===== config.mk =====
export PLATFORM = asap7
export DESIGN_NAME = mcpu_fetch_decode
export DESIGN_NICKNAME = d
export VERILOG_FILES = /design/src/rtl/mcpu_pkg.sv /design/src/rtl/mcpu_fetch_fifo.sv /design/src/rtl/mcpu_fetch_decode.sv
export SDC_FILE = /design/constraint.sdc
export NUM_CORES = 1
export LEC_CHECK = 0
export BUFFER_PORTS_ARGS = -buffer_cell BUFx4_ASAP7_75t_R
export CAP_MARGIN = 20
export CORE_MARGIN = 1.2
export CORE_UTILIZATION = 39
export CORNER = TC
export CTS_CLUSTER_DIAMETER = 10
export DETAILED_ROUTE_END_ITERATION = 7
export PLACE_DENSITY_LB_ADDON = 0.05
export REMOVE_ABC_BUFFERS = 1
export SYNTH_ARGS = -nofsm -noshare
export SYNTH_HDL_FRONTEND = slang
export SYNTH_HIERARCHICAL = 1
export SYNTH_MINIMUM_KEEP_SIZE = 0
export SYNTH_SLANG_ARGS = --single-unit

===== constraint.sdc =====
# times in ps, capacitances in fF
create_clock -name clk -period 560 [get_ports clk]
set_input_delay 56 -clock clk [delete_from_list [all_inputs] [get_ports clk]]
set_output_delay 56 -clock clk [all_outputs]
set_load 2 [all_outputs]

===== src/rtl/mcpu_pkg.sv =====
// mcpu_pkg: widths, opcode constants and fetch FSM states shared across the MCPU
package mcpu_pkg;

    localparam int WORD_SIZE    = 16;
    localparam int OPERAND_SIZE = 4;
    localparam int ADDR_SIZE    = 8;

    localparam logic [3:0] OP_NOP = 4'h0;
    localparam logic [3:0] OP_ADD = 4'h1;
    localparam logic [3:0] OP_SUB = 4'h2;
    localparam logic [3:0] OP_LDI = 4'h3;
    localparam logic [3:0] OP_AND = 4'h4;
    localparam logic [3:0] OP_OR  = 4'h5;
    localparam logic [3:0] OP_XOR = 4'h6;
    localparam logic [3:0] OP_SHL = 4'h7;
    localparam logic [3:0] OP_SHR = 4'h8;
    localparam logic [3:0] OP_LD  = 4'h9;
    localparam logic [3:0] OP_ST  = 4'hA;
    localparam logic [3:0] OP_BR  = 4'hB;

    typedef enum logic [1:0] {S_RUN, S_HOLD, S_FLUSH} fetch_state_e;

    function automatic logic op_is_legal(input logic [3:0] op);
        return op inside {OP_NOP, OP_ADD, OP_SUB, OP_LDI, OP_AND, OP_OR,
                          OP_XOR, OP_SHL, OP_SHR, OP_LD, OP_ST, OP_BR};
    endfunction

endpackage


===== src/rtl/mcpu_fetch_fifo.sv =====
// mcpu_fetch_fifo: two-entry shift FIFO, head always in the first slot
module mcpu_fetch_fifo #(
    parameter int WIDTH = 24
) (
    input  logic             clk,
    input  logic             reset,
    input  logic             push,
    input  logic             pop,
    input  logic             flush,
    input  logic [WIDTH-1:0] din,
    output logic [WIDTH-1:0] dout,
    output logic             full,
    output logic             empty,
    output logic [1:0]       count
);

    logic [WIDTH-1:0] head_q, tail_q;
    logic [1:0]       count_q, wr_idx;
    logic             do_push, do_pop;

    assign dout    = head_q;
    assign count   = count_q;
    assign full    = count_q == 2'd2;
    assign empty   = count_q == 2'd0;
    assign do_pop  = pop && !empty;
    assign do_push = push && (!full || do_pop);
    assign wr_idx  = count_q - 2'(do_pop);

    // a pop shifts the tail forward; a push lands in the slot left after that shift
    always_ff @(posedge clk or posedge reset) begin
        if (reset) begin
            head_q  <= '0;
            tail_q  <= '0;
            count_q <= '0;
        end else if (flush) begin
            count_q <= '0;
        end else begin
            head_q  <= do_push && wr_idx == 2'd0 ? din : do_pop ? tail_q : head_q;
            tail_q  <= do_push && wr_idx == 2'd1 ? din : tail_q;
            count_q <= count_q + 2'(do_push) - 2'(do_pop);
        end
    end

endmodule


===== src/rtl/mcpu_fetch_decode.sv =====
// mcpu_fetch_decode: MCPU fetch stage with 2-entry decode buffer and redirect flush
// Optional illegal-opcode flag built only when MCPU_ILLEGAL_OPCODE_CHECK_EN is defined.
module mcpu_fetch_decode #(
    parameter int WORD_SIZE    = mcpu_pkg::WORD_SIZE,
    parameter int OPERAND_SIZE = mcpu_pkg::OPERAND_SIZE,
    parameter int ADDR_SIZE    = mcpu_pkg::ADDR_SIZE
) (
    input  logic                    clk,
    input  logic                    reset,
    output logic                    mem_rd,
    output logic [ADDR_SIZE-1:0]    mem_addr,
    input  logic [WORD_SIZE-1:0]    mem_rdata,
    input  logic                    halt,
    input  logic                    br_valid,
    input  logic [ADDR_SIZE-1:0]    br_target,
    output logic                    dec_valid,
    input  logic                    dec_ready,
    output logic [OPERAND_SIZE-1:0] dec_opcode,
    output logic [OPERAND_SIZE-1:0] dec_rd,
    output logic [OPERAND_SIZE-1:0] dec_ra,
    output logic [OPERAND_SIZE-1:0] dec_rb,
    output logic [7:0]              dec_imm,
    output logic [ADDR_SIZE-1:0]    dec_pc,
    output logic                    dec_illegal
);

    import mcpu_pkg::*;

    localparam int EW = WORD_SIZE + ADDR_SIZE;

    fetch_state_e         state_q, state_d;
    logic [ADDR_SIZE-1:0] pc_q, pc_d, rd_pc_q;
    logic                 inflight_q, inflight_d;
    logic                 issue, push, pop;
    logic [2:0]           occ_d;
    logic [EW-1:0]        head;
    logic [WORD_SIZE-1:0] head_word;
    logic                 fifo_full, fifo_empty;
    logic [1:0]           fifo_count;

    mcpu_fetch_fifo #(.WIDTH(EW)) u_fifo (
        .clk   (clk),
        .reset (reset),
        .push  (push),
        .pop   (pop),
        .flush (br_valid),
        .din   ({mem_rdata, rd_pc_q}),
        .dout  (head),
        .full  (fifo_full),
        .empty (fifo_empty),
        .count (fifo_count)
    );

    assign head_word  = head[EW-1 -: WORD_SIZE];
    assign dec_pc     = head[ADDR_SIZE-1:0];
    assign dec_opcode = head_word[WORD_SIZE-1 -: OPERAND_SIZE];
    assign dec_rd     = head_word[WORD_SIZE-OPERAND_SIZE-1 -: OPERAND_SIZE];
    assign dec_ra     = head_word[2*OPERAND_SIZE-1 -: OPERAND_SIZE];
    assign dec_rb     = head_word[OPERAND_SIZE-1:0];
    assign dec_imm    = head_word[7:0];
    assign dec_valid  = !fifo_empty && state_q != S_FLUSH;
    assign mem_rd     = issue;
    assign mem_addr   = pc_q;

`ifdef MCPU_ILLEGAL_OPCODE_CHECK_EN
    assign dec_illegal = dec_valid && !op_is_legal(4'(dec_opcode));
`else
    assign dec_illegal = 1'b0;
`endif

    // next state: a redirect overrides everything; otherwise HOLD once buffer plus in-flight reach two
    always_comb begin
        issue      = state_q == S_RUN && !halt && !reset && !fifo_full;
        push       = inflight_q && !br_valid;
        pop        = dec_valid && dec_ready && !br_valid;
        inflight_d = issue && !br_valid;
        occ_d      = br_valid ? 3'd0 : 3'(fifo_count) + 3'(push) - 3'(pop);
        pc_d       = br_valid ? br_target : pc_q + ADDR_SIZE'(issue);
        state_d    = br_valid ? S_FLUSH
                   : (halt || occ_d + 3'(inflight_d) >= 3'd2) ? S_HOLD : S_RUN;
    end

    // fetch FSM, PC and the address of the read currently in flight
    always_ff @(posedge clk or posedge reset) begin
        if (reset) begin
            state_q    <= S_RUN;
            pc_q       <= '0;
            rd_pc_q    <= '0;
            inflight_q <= 1'b0;
        end else begin
            state_q    <= state_d;
            pc_q       <= pc_d;
            inflight_q <= inflight_d;
            if (issue) rd_pc_q <= pc_q;
        end
    end

    a_no_overflow: assert property (@(posedge clk) disable iff (reset)
        3'(fifo_count) + 3'(inflight_q) <= 3'd2);
    a_rd_has_room: assert property (@(posedge clk) disable iff (reset)
        mem_rd |-> 3'(fifo_count) + 3'(inflight_q) < 3'd2);

endmodule


==> Flow_metrics.wiki, run 1 <==
{| class="wikitable"
! Metric !! Value
|-
| Global routing usage summed across all routing layers || roughly 7%
|-
| I/O Pins || 72
|-
| Register bit total from synthesis || 69
|-
| # hold bufs at CTS || 0
|-
| Post-synthesis cell count || between 400 and 500
|-
| Fraction of layout instances using a drive strength above 1 || between 40% and 50%
|-
| Initial Util || 39.90%
|-
| # rows || 45
|-
| Layout overhead on the synthesized area || 19.47%
|-
| Global routing M4 resource utilization || under 10%
|-
| Width of the die || approximately 15 um
|-
| Status || completed
|-
| Arrival time reported for the critical path endpoint || around 520 ps
|-
| Nature of the critical path endpoint || register
|-
| Min-Delay Path Class || in2reg
|-
| Maximum Capacitance Violations || 0
|-
| Netlist area before placement || 59.69 um^2
|-
| Crit share post-route || between 80% and 90%
|-
| Timing-limited maximum frequency || between 2000 and 2500 MHz
|-
| Main flop type after synthesis || DFFASRHQNx1
|-
| Maximum number of pins on one net before global-route repair || between 50 and 60
|-
| Global routing usage on M3 || 13.99%
|-
| Type of the setup path with the least slack || reg2reg
|-
| Ant. Diodes || 0
|-
| First DRT Iteration DRCs || 54
|-
| Clk buf depth || 2
|-
| Post-synth ARST share || 100.0%
|-
| Count of synthesis-stage warnings from yosys || 33
|-
| DP Worst Slack || a little under 90 ps
|-
| Synth unique cells || 33
|-
| Vias per inst || 6.215
|-
| First-pass GRT wire length || approximately 1.9 mm
|-
| TritonCTS sink count || between 60 and 70
|-
| Sequential element share of the synthesized area || a little over two fifths
|-
| Avg Inst Size Synth || 0.1431 um^2
|-
| Number of H-tree levels || 3
|-
| Number of filler instances in the final layout || slightly below 800
|-
| Final sum of negative setup slack || 0 ps
|-
| Worst-case headroom to the max-slew limit || about a quarter
|-
| Peak fanout along the critical path || 25
|-
| Gates resized, CTS repair || 0
|-
| Worst-path clk slew || between 20 and 25 ps
|-
| Startpoint Class || register
|-
| M2 Usage GRT || 15.34%
|-
| Layer with the highest usage after global routing || M2
|-
| Detailed-route wire length || 1.188 mm
|-
| Die H || between 10 and 15 um
|-
| Remaining antenna violation count || 0
|-
| IO Port Bufs || 70
|-
| Detailed-routing iteration count for the pre-antenna-repair pass || 3
|-
| DRC || 0
|-
| Final number of max-transition violations || 0
|-
| Number of buffers added by the clock tree synthesis step || 9
|-
| Sequential Area || between 20 and 30 um^2
|-
| Leakage component of the power || 51.89 nW
|-
| Total Power || 0.3886 mW
|-
| Final weighted congestion of routability-driven global placement || 0.5244
|-
| Peak supply drop || roughly 1.5 mV
|-
| Via count of the first global-routing pass || 3,805
|-
| Average wire per cell in the routed design || ~1.9 um
|-
| Number of post-CTS setup repair buffers || 0
|-
| Area of the multi-input gates || between 20 and 30 um^2
|-
| Clock Latency Late Sink || between 60 and 70 ps
|-
| Transition time at the pin with the least slew margin || approximately 240 ps
|-
| Hold Vio Cnt, Final || 0
|-
| Die Outline Area || roughly 220 um^2
|-
| Final worst path period need || 477.5 ps
|-
| Remaining Overflow, GRT || 0
|-
| Power per cell area || about 5400 mW/mm^2
|-
| Estimated wirelength of the detail-placed design || between 700 and 800 um
|-
| Setup violators final || 0
|-
| CTS tree || done
|-
| Buffer cell driving the clock tree root || BUFx4
|-
| Total number of vias || between 3,000 and 4,000
|-
| Final Skew || 4.065 ps
|-
| Data required time of the worst path || 604 ps
|-
| Setup repair after global routing missed its margin || no
|-
| Final setup margin || approximately 83 ps
|-
| Area of the placeable core || 149.6 um^2
|-
| Final Net Count || around 560
|}
worst paths after layout:
check / startpoint / end / slack [ps] / cells after the start
setup / recovery: u_fifo/count[0] / u_fifo/dout[21] / 83 / 7
hold / removal: br_valid / state_q[1] / 12 / 1
setup reg to reg: u_fifo/count[0] / u_fifo/dout[21] / 83 / 7
hold reg to reg: mem_addr[7] / rd_pc_q[7] / 70 / 2
max in group asynchronous: reset / u_fifo/dout[6] / 458 / 2
min in group asynchronous: reset / state_q[1] / 36 / 2
logic make-up (layout without fill, tap and decap cells):
family | count (synthesis) | count (layout) | share of synthesized area, %
XOR/XNOR | 7 | 7 | 2.003
AND/OR/NAND/NOR | 71 | 71 | 11.16
other | 3 | 70 | 0.2198
flip-flops | 69 | 69 | 43.82
buffers and inverters | 115 | 169 | 11.80
AO/OA/AOI/OAI | 152 | 152 | 31.00
worst max-delay path, stage by stage (launching register included):
cell and delay (ps):
DFFASRHQNx1 105, NAND2x1 24, INVx1 22, AO211x2 36
NOR2x1 33, AO21x2 70, NAND2x1 109, OA21x2 49
sequential cells by signal (all words and copies together), names as in the netlist:
signal,cells
inflight_q,1
mem_addr,8
rd_pc_q,8
state_q,2
u_fifo/count,2
u_fifo/dout,24
u_fifo/tail_q,24
per-stage QoR:
step | util [%] | instances | hold slack (ps) | instance area (um^2)
floorplan | - | 448 | 45.62 | 59.22
global placement | 46.31 | 611 | 70.21 | 69.27
detailed placement | 46.40 | 612 | 70.48 | 69.42
CTS | 47.67 | 628 | 10.70 | 71.31
global route | 47.67 | 628 | 7.916 | 71.31
finish | 47.67 | 628 | 12.07 | 71.31
cells in the mapped netlist, types with 2 or more instances:
cell type	n	share of area [%]
NOR2x1	3	0.44
OA211x2	3	0.59
OAI21x1	3	0.59
INVx1	75	5.5
OR3x1	5	0.73
XNOR2x2	2	0.54
BUFx2	19	2.3
BUFx6f	6	1.5
DFFASRHQNx1	69	44
BUFx3	10	1.5
AO21x1	30	4.4
AOI21x1	4	0.78
OR2x2	25	3.7
OA21x2	83	14
AO21x2	4	0.68
AND3x1	4	0.59
AO211x2	25	9.8
OR5x1	5	0.98
NAND2x1	14	2.1
AND2x2	10	1.5
TIEHIx1	2	0.15
XNOR2x1	5	1.5
power breakdown:
part,switching [mW],internal (mW)
Combinational,0.0560,0.0729
Clock,0.0522,0.0587
Sequential,0.00871,0.140
layer usage:
| metal | vias to the layer above | routed length (um) |
|---|---|---|
| M3 | 169 | 566 |
| M1 | 1505 | - |
| M2 | 2192 | 484 |
| M7 | - | 0 |
| M4 | 37 | 100 |
| M6 | 0 | 0 |
| M5 | 0 | 37 |
layout make-up:
type	instances	share of cell area, %
Clock buffer	14	2.453
Clock inverter	2	0.2045
Inverter	79	5.132
Multi-Input combinational cell	230	36.97
Tap cell	90	3.680
Sequential cell	69	36.68
Tie cell	70	4.294
Timing Repair Buffer	74	10.59
layout by cell type, fill, tap and decap left out, types with 4 or more instances in the layout:
master	instances
AND2x2	10
AO21x2	4
AND3x1	4
AO21x1	30
DFFASRHQNx1	69
AOI21x1	4
NAND2x1	14
XNOR2x1	5
OR3x1	5
TIEHIx1	69
INVx1	74
OA21x2	83
OR2x2	25
OR5x1	5
BUFx4	79
AO211x2	25
Note: power is estimated with default switching activity, not from simulation.
==> run 2: changes to the inputs <==
--- a/config.mk
+++ b/config.mk
@@ -16,6 +16,4 @@
 export REMOVE_ABC_BUFFERS = 1
 export SYNTH_ARGS = -nofsm -noshare
 export SYNTH_HDL_FRONTEND = slang
-export SYNTH_HIERARCHICAL = 1
-export SYNTH_MINIMUM_KEEP_SIZE = 0
 export SYNTH_SLANG_ARGS = --single-unit
==> run 2 against run 1 <==
  * Critical path depth down 3
  * Sequential share of layout area up 3.5 points
  * Sequential power up 19%
  * Synthesized area down 11%
  * Via count down 7.6%
  * Die area down 8.8%
  * Core utilization up 1.8 points
  * Non-clock buffer count down 2
  * Synthesized cell count down 11%
  * Global-route usage down 0.54 points
  * Largest cell class is now registers
  * Largest power group unchanged
  * Highest routed layer unchanged
==> Flow_metrics.wiki, run 2 <==
{| class="wikitable"
! Metric !! Value
|-
| First DRT Iteration DRCs || 56
|-
| Transition time at the pin with the least slew margin || just over 200 ps
|-
| Combinational family with the most area after synthesis || compound AO/OA/AOI/OAI gates
|-
| Avg Inst Size Synth || between 0.1 and 0.15 um^2
|-
| Sequential element share of the synthesized area || roughly 50%
|-
| Parity-gate share of the synthesized area counting xor and xnor cells || about 1.8%
|-
| Area of the placeable core || 131.7 um^2
|-
| CTS tree || done
|-
| Largest stage delay, worst path || 91 ps
|-
| Most used cell along the critical path || INVx1
|-
| Width of the die || 14.10 um
|-
| Final Skew || between 3 and 4 ps
|-
| Number of post-CTS setup repair buffers || 0
|-
| WL M3 || ~450 um
|-
| Number of buffers added by the clock tree synthesis step || 9
|-
| Die Outline Area || 198.9 um^2
|-
| Setup repair after global routing missed its margin || no
|-
| Die H || about 14 um
|-
| Crit share post-route || slightly below 80%
|-
| Worst path buffer plus inverter count || 3
|-
| Register bit total from synthesis || 69
|-
| Simple-gate share of the synthesized area || 12.99%
|-
| Type of the setup path with the least slack || reg2out
|-
| Sum of M4 wire segment lengths after detailed routing || 97 um
|-
| Via count of the first global-routing pass || approximately 3,300
|-
| Worst-case headroom to the max-slew limit || between 30% and 40%
|-
| Startpoint Class || register
|-
| Synthesized-area fraction occupied by adder cells || 0%
|-
| I/O Pins || 72
|-
| Netlist area before placement || around 53 um^2
|-
| Layout overhead on the synthesized area || 22.00%
|-
| Detailed-route wire length || between 1 and 1.5 mm
|-
| Initial Util || roughly two fifths
|-
| Synth unique cells || 31
|-
| Crit path cell chain || INVx1 > AO211x2 > INVx1 > BUFx4
|-
| Peak fanout along the critical path || 24
|-
| DRC || 0
|-
| Final weighted congestion of routability-driven global placement || slightly above 0.5
|-
| Arrival time reported for the critical path endpoint || 379 ps
|-
| Maximum Capacitance Violations || 0
|-
| Top-count cell post-synth || DFFASRHQNx1
|-
| Global routing usage summed across all routing layers || under 10%
|-
| Commonest cells in the netlist || 69 x DFFASRHQNx1, 65 x INVx1, 51 x AO21x1, 37 x AND3x1, 25 x OA21x2
|-
| Leakage component of the power || between 40 and 50 nW
|-
| Share of the synthesized area in the top cell type || between 40% and 50%
|-
| Average wire per cell in the routed design || around 1.8 um
|-
| Main flop type after synthesis || DFFASRHQNx1
|-
| Count of synthesis-stage warnings from yosys || 1
|-
| TritonCTS sink count || between 60 and 70
|-
| Clock Latency Late Sink || 62 ps
|-
| Detailed-routing iteration count for the pre-antenna-repair pass || 2
|-
| Post-synthesis cell count || 370
|-
| Status || completed
|-
| Power per cell area || between 6000 and 7000 mW/mm^2
|-
| Remaining antenna violation count || 0
|-
| Final number of max-transition violations || 0
|-
| Dominant delay contributor by cell family on the critical path || buffers and inverters
|-
| Number of H-tree levels || 3
|-
| Clk buf depth || 2
|-
| Final Net Count || approximately 520
|-
| Dominant cell type by area after synthesis || DFFASRHQNx1
|-
| Wl on M2 || about 430 um
|-
| Most common library cell in the layout ignoring fill and taps || BUFx4
|-
| Cell with the biggest individual delay on the critical path || DFFASRHQNx1
|-
| Buffer cell driving the clock tree root || BUFx4
|-
| Gates resized, CTS repair || 0
|-
| Total number of vias || 3,607
|-
| Setup violators final || 0
|-
| Estimated wirelength of the detail-placed design || 687.5 um
|-
| IO Port Bufs || 70
|-
| Worst-path clk slew || about 22 ps
|-
| First-pass GRT wire length || roughly 1.6 mm
|-
| Maximum number of pins on one net before global-route repair || approximately 50
|-
| Peak supply drop || ~1.7 mV
|-
| Hold Vio Cnt, Final || 0
|-
| Area contributors post-synth || DFFASRHQNx1 49%, AO21x1 8.4%, AOI211x1 7.9%
|-
| Final sum of negative setup slack || 0 ps
|-
| Vias per inst || between 6 and 7
|-
| Fraction of layout instances using a drive strength above 1 || 28.25%
|-
| Total Power || slightly above 0.4 mW
|-
| # hold bufs at CTS || 0
|-
| # rows || 42
|-
| Final worst path period need || around 430 ps
|-
| Timing-limited maximum frequency || roughly 2300 MHz
|-
| Remaining Overflow, GRT || 0
|-
| Nature of the critical path endpoint || output port
|-
| Post-synth ARST share || 100.0%
|-
| Min-Delay Path Class || in2reg
|-
| Area fraction in compound gates after synthesis || around a quarter
|-
| Ant. Diodes || 0
|-
| Top layer in use || M5
|-
| Commonest cells after routing, fill and taps aside || 79 x BUFx4, 69 x DFFASRHQNx1, 69 x TIEHIx1
|-
| Data required time of the worst path || around 500 ps
|}
## run 2: routing by layer
metal / GRT usage (%) / vias to the layer above
M1: - / 1384
M6: 0 / 0
M5: 2.716 / 0
M3: 11.43 / 175
M2: 15.34 / 2014
M4: 2.499 / 34
M7: 0 / -
## run 2: worst register-to-register path, stage by stage (launching register included)
cell,delay (ps)
DFFASRHQNx1,70
INVx1,16
OA211x2,67
OR4x2,101
NAND2x2,81
OA21x2,42
## run 2: through the flow
| step | setup slack, ps | hold slack, ps | util, % | instance area [um^2] | cells |
|---|---|---|---|---|---|
| after floorplan | 205.5 | 45.62 | - | 53.49 | 404 |
| after global placement | 118.3 | 56.70 | 48.06 | 63.28 | 560 |
| after detailed placement | 110.4 | 57.10 | 48.06 | 63.28 | 560 |
| after CTS | 124.7 | 7.908 | 49.50 | 65.17 | 576 |
| after global routing | 111.1 | 5.934 | 49.50 | 65.17 | 576 |
| final | 125.1 | 9.511 | 49.50 | 65.17 | 576 |
## run 2: worst paths after layout
kind / endpoint / cells after the start / start / slack (ps)
setup / recovery: mem_rd / 4 / u_fifo.count[1] / 125
hold / removal: state_q[1] / 1 / br_valid / 10
setup reg to reg: u_fifo.tail_q[14] / 5 / state_q[0] / 165
hold reg to reg: u_fifo.tail_q[5] / 1 / rd_pc_q[5] / 53
max in group asynchronous: u_fifo.dout[19] / 3 / reset / 407
min in group asynchronous: mem_addr[7] / 2 / reset / 36
## run 2: cell families (layout without fill, tap and decap cells)
kind of cell,count (synthesis),count (layout)
buf+inv,100,154
xor+xnor,6,6
simple gates,76,76
other cells,2,70
compound gates,117,117
flops,69,69
## run 2: cell type report
type	instances	area (um^2)
clock buffers	14	1.750
clock inverters	2	0.1458
repair buffers	72	7.319
well taps	84	2.449
inverters	66	2.916
tie cells	70	3.062
fillers	719	66.48
multi-input cells	199	21.37
flip-flops and latches	69	26.16
## run 2: report_power, final
group | internal, mW | switching [mW] | total [mW]
Sequential | 0.159 | 0.0192 | 0.178
Combinational | 0.0742 | 0.0550 | 0.129
Clock | 0.0587 | 0.0502 | 0.109
Total | 0.292 | 0.124 | 0.416
==> run 3: changes to the inputs <==
==> constraint.sdc (replaced) <==
# times in ps, capacitances in fF
create_clock -name clk -period 430 [get_ports clk]
set_input_delay 43 -clock clk [delete_from_list [all_inputs] [get_ports clk]]
set_output_delay 43 -clock clk [all_outputs]
set_load 2 [all_outputs]
==> run 3 against run 2 <==
  * Clock skew increased by 0.36 ps
  * Final area increased by 1.5%
  * Count of clock-buffer cells in the layout increased by 1
  * Total power increased by 34%
  * Cell count increased by 1.6%
  * Sequential power increased by 30%
  * Routed wire length increased by 8.0%
  * Critical path type is now reg2reg
  * Largest cell class unchanged
  * Largest power group unchanged
  * Highest routed layer unchanged
==> Flow_metrics.wiki, run 3 (synthesis results as in run 2) <==
{| class="wikitable"
! Metric !! Value
|-
| Status || completed
|-
| Detailed-route wire length || 1.093 mm
|-
| Remaining Overflow, GRT || 0
|-
| Number of filler instances in the final layout || 748
|-
| Initial Util || ~40%
|-
| TritonCTS sink count || a little under 70
|-
| Worst hold-check slack || ~6.6 ps
|-
| Arrival time reported for the critical path endpoint || between 400 and 500 ps
|-
| Worst-case headroom to the max-slew limit || roughly half
|-
| Gates resized, CTS repair || 0
|-
| Leakage component of the power || roughly 46 nW
|-
| Clk buf depth || 2
|-
| Total Power || roughly 0.56 mW
|-
| First DRT Iteration DRCs || 98
|-
| Die H || about 14 um
|-
| Nature of the critical path endpoint || register
|-
| Final weighted congestion of routability-driven global placement || about 0.52
|-
| Peak fanout along the critical path || 25
|-
| Final setup margin || between 60 and 70 ps
|-
| IO Port Bufs || 70
|-
| Detailed-routing iteration count for the pre-antenna-repair pass || 3
|-
| Fraction of layout instances using a drive strength above 1 || just under 30%
|-
| Transition time at the pin with the least slew margin || 159.1 ps
|-
| Ant. Diodes || 0
|-
| Timing-limited maximum frequency || ~2700 MHz
|-
| Layer with the highest usage after global routing || M2
|-
| Setup violators final || 0
|-
| # rows || between 40 and 50
|-
| First-pass GRT wire length || between 1.5 and 2 mm
|-
| Remaining antenna violation count || 0
|-
| Min-Delay Path Class || in2reg
|-
| Area of the multi-input gates || roughly 21 um^2
|-
| Crit share post-route || around 85%
|-
| Global routing usage summed across all routing layers || 6.949%
|-
| Most common library cell in the layout ignoring fill and taps || BUFx4
|-
| Die Outline Area || roughly 200 um^2
|-
| Maximum Capacitance Violations || 0
|-
| Average wire per cell in the routed design || between 1.5 and 2 um
|-
| # hold bufs at CTS || 1
|-
| Final number of max-transition violations || 0
|-
| Estimated wirelength of the detail-placed design || between 700 and 800 um
|-
| Global routing usage on M3 || 12.40%
|-
| Final design utilization || between 50 and 60%
|-
| Final Net Count || approximately 530
|-
| DRC || 0
|-
| M2 Usage GRT || ~16%
|-
| Data required time of the worst path || 474 ps
|-
| Power per cell area || approximately 8400 mW/mm^2
|-
| Buffer cell driving the clock tree root || BUFx4
|-
| Global routing M4 resource utilization || under 10%
|-
| Final sum of negative setup slack || 0 ps
|-
| Sequential Area || approximately 26 um^2
|-
| Setup repair after global routing missed its margin || no
|-
| Number of post-CTS setup repair buffers || 0
|-
| Worst-path clk slew || 23 ps
|-
| I/O Pins || just over 70
|-
| Final Skew || 4.174 ps
|-
| DP Worst Slack || 70.87 ps
|-
| Maximum number of pins on one net before global-route repair || 70
|-
| Via count of the first global-routing pass || about 3,500
|-
| Startpoint Class || register
|-
| Layout overhead on the synthesized area || 23.88%
|-
| Final worst path period need || around 370 ps
|-
| Number of buffers added by the clock tree synthesis step || 9
|-
| Total number of vias || around 3,700
|-
| Type of the setup path with the least slack || reg2reg
|-
| CTS tree || done
|-
| Commonest cells after routing, fill and taps aside || 79 x BUFx4, 69 x DFFASRHQNx1, 69 x TIEHIx1
|-
| Vias per inst || between 6 and 7
|-
| Area of the placeable core || approximately 130 um^2
|-
| Hold Vio Cnt, Final || 0
|-
| Number of H-tree levels || 3
|-
| Peak supply drop || ~2.4 mV
|-
| Clock Latency Late Sink || approximately 63 ps
|-
| Width of the die || 14.10 um
|}
[run 3: cell types whose count changed in the layout (fill, tap and decap cells not counted)]
| cell | change |
|---|---|
| BUFx10 | +2 |
| BUFx2 | +4 |
| BUFx3 | +3 |
| BUFx6f | +2 |
| BUFx8 | -1 |
| INVx3 | -1 |
[run 3: path summary, 6_finish.rpt]
path	slack [ps]	start	to	depth (start not counted)
max	65	u_fifo.count[0]	u_fifo.tail_q[8]	4
min	7	mem_rdata[2]	u_fifo.dout[10]	2
max reg2reg	65	u_fifo.count[0]	u_fifo.tail_q[8]	4
min reg2reg	52	rd_pc_q[2]	u_fifo.tail_q[2]	1
max in group asynchronous	367	reset	u_fifo.tail_q[16]	3
min in group asynchronous	10	reset	state_q[0]	3
[run 3: layer usage]
layer	up-vias	wire length (um)
M1	1402	-
M2	2063	454
M3	196	498
M4	37	101
M5	0	39
M6	0	0
M7	-	0
[run 3: stage by stage]
step	instance area, um^2	instances
5_1_grt	66.18	585
2_1_floorplan	53.49	404
3_5_place_dp	63.83	565
6_report	66.18	585
3_3_place_gp	63.83	565
4_1_cts	65.96	582
[run 3: where the power goes]
part	internal (mW)	switching, mW	leakage (nW)	total (mW)
Clock	0.0871	0.0675	2.69	0.155
Combinational	0.0974	0.0725	30.4	0.170
Sequential	0.207	0.0257	12.4	0.232
Total	0.391	0.166	45.5	0.557
[run 3: worst max-delay path, cell delays in order (launching register included)]
cell and delay, ps:
DFFASRHQNx1 90, INVx1 33, OR4x2 88, NAND2x2 80, OA21x2 42
[run 3: cell type report]
| cell class | count | share of cell area (%) |
|---|---|---|
| tie | 70 | 4.627 |
| clock inverter | 1 | 0.1102 |
| sequential | 69 | 39.52 |
| multi-input combinational | 199 | 32.30 |
| clock buffer | 15 | 2.996 |
| inverter | 66 | 4.406 |
| tap | 84 | 3.701 |
| timing repair buffer | 81 | 12.34 |
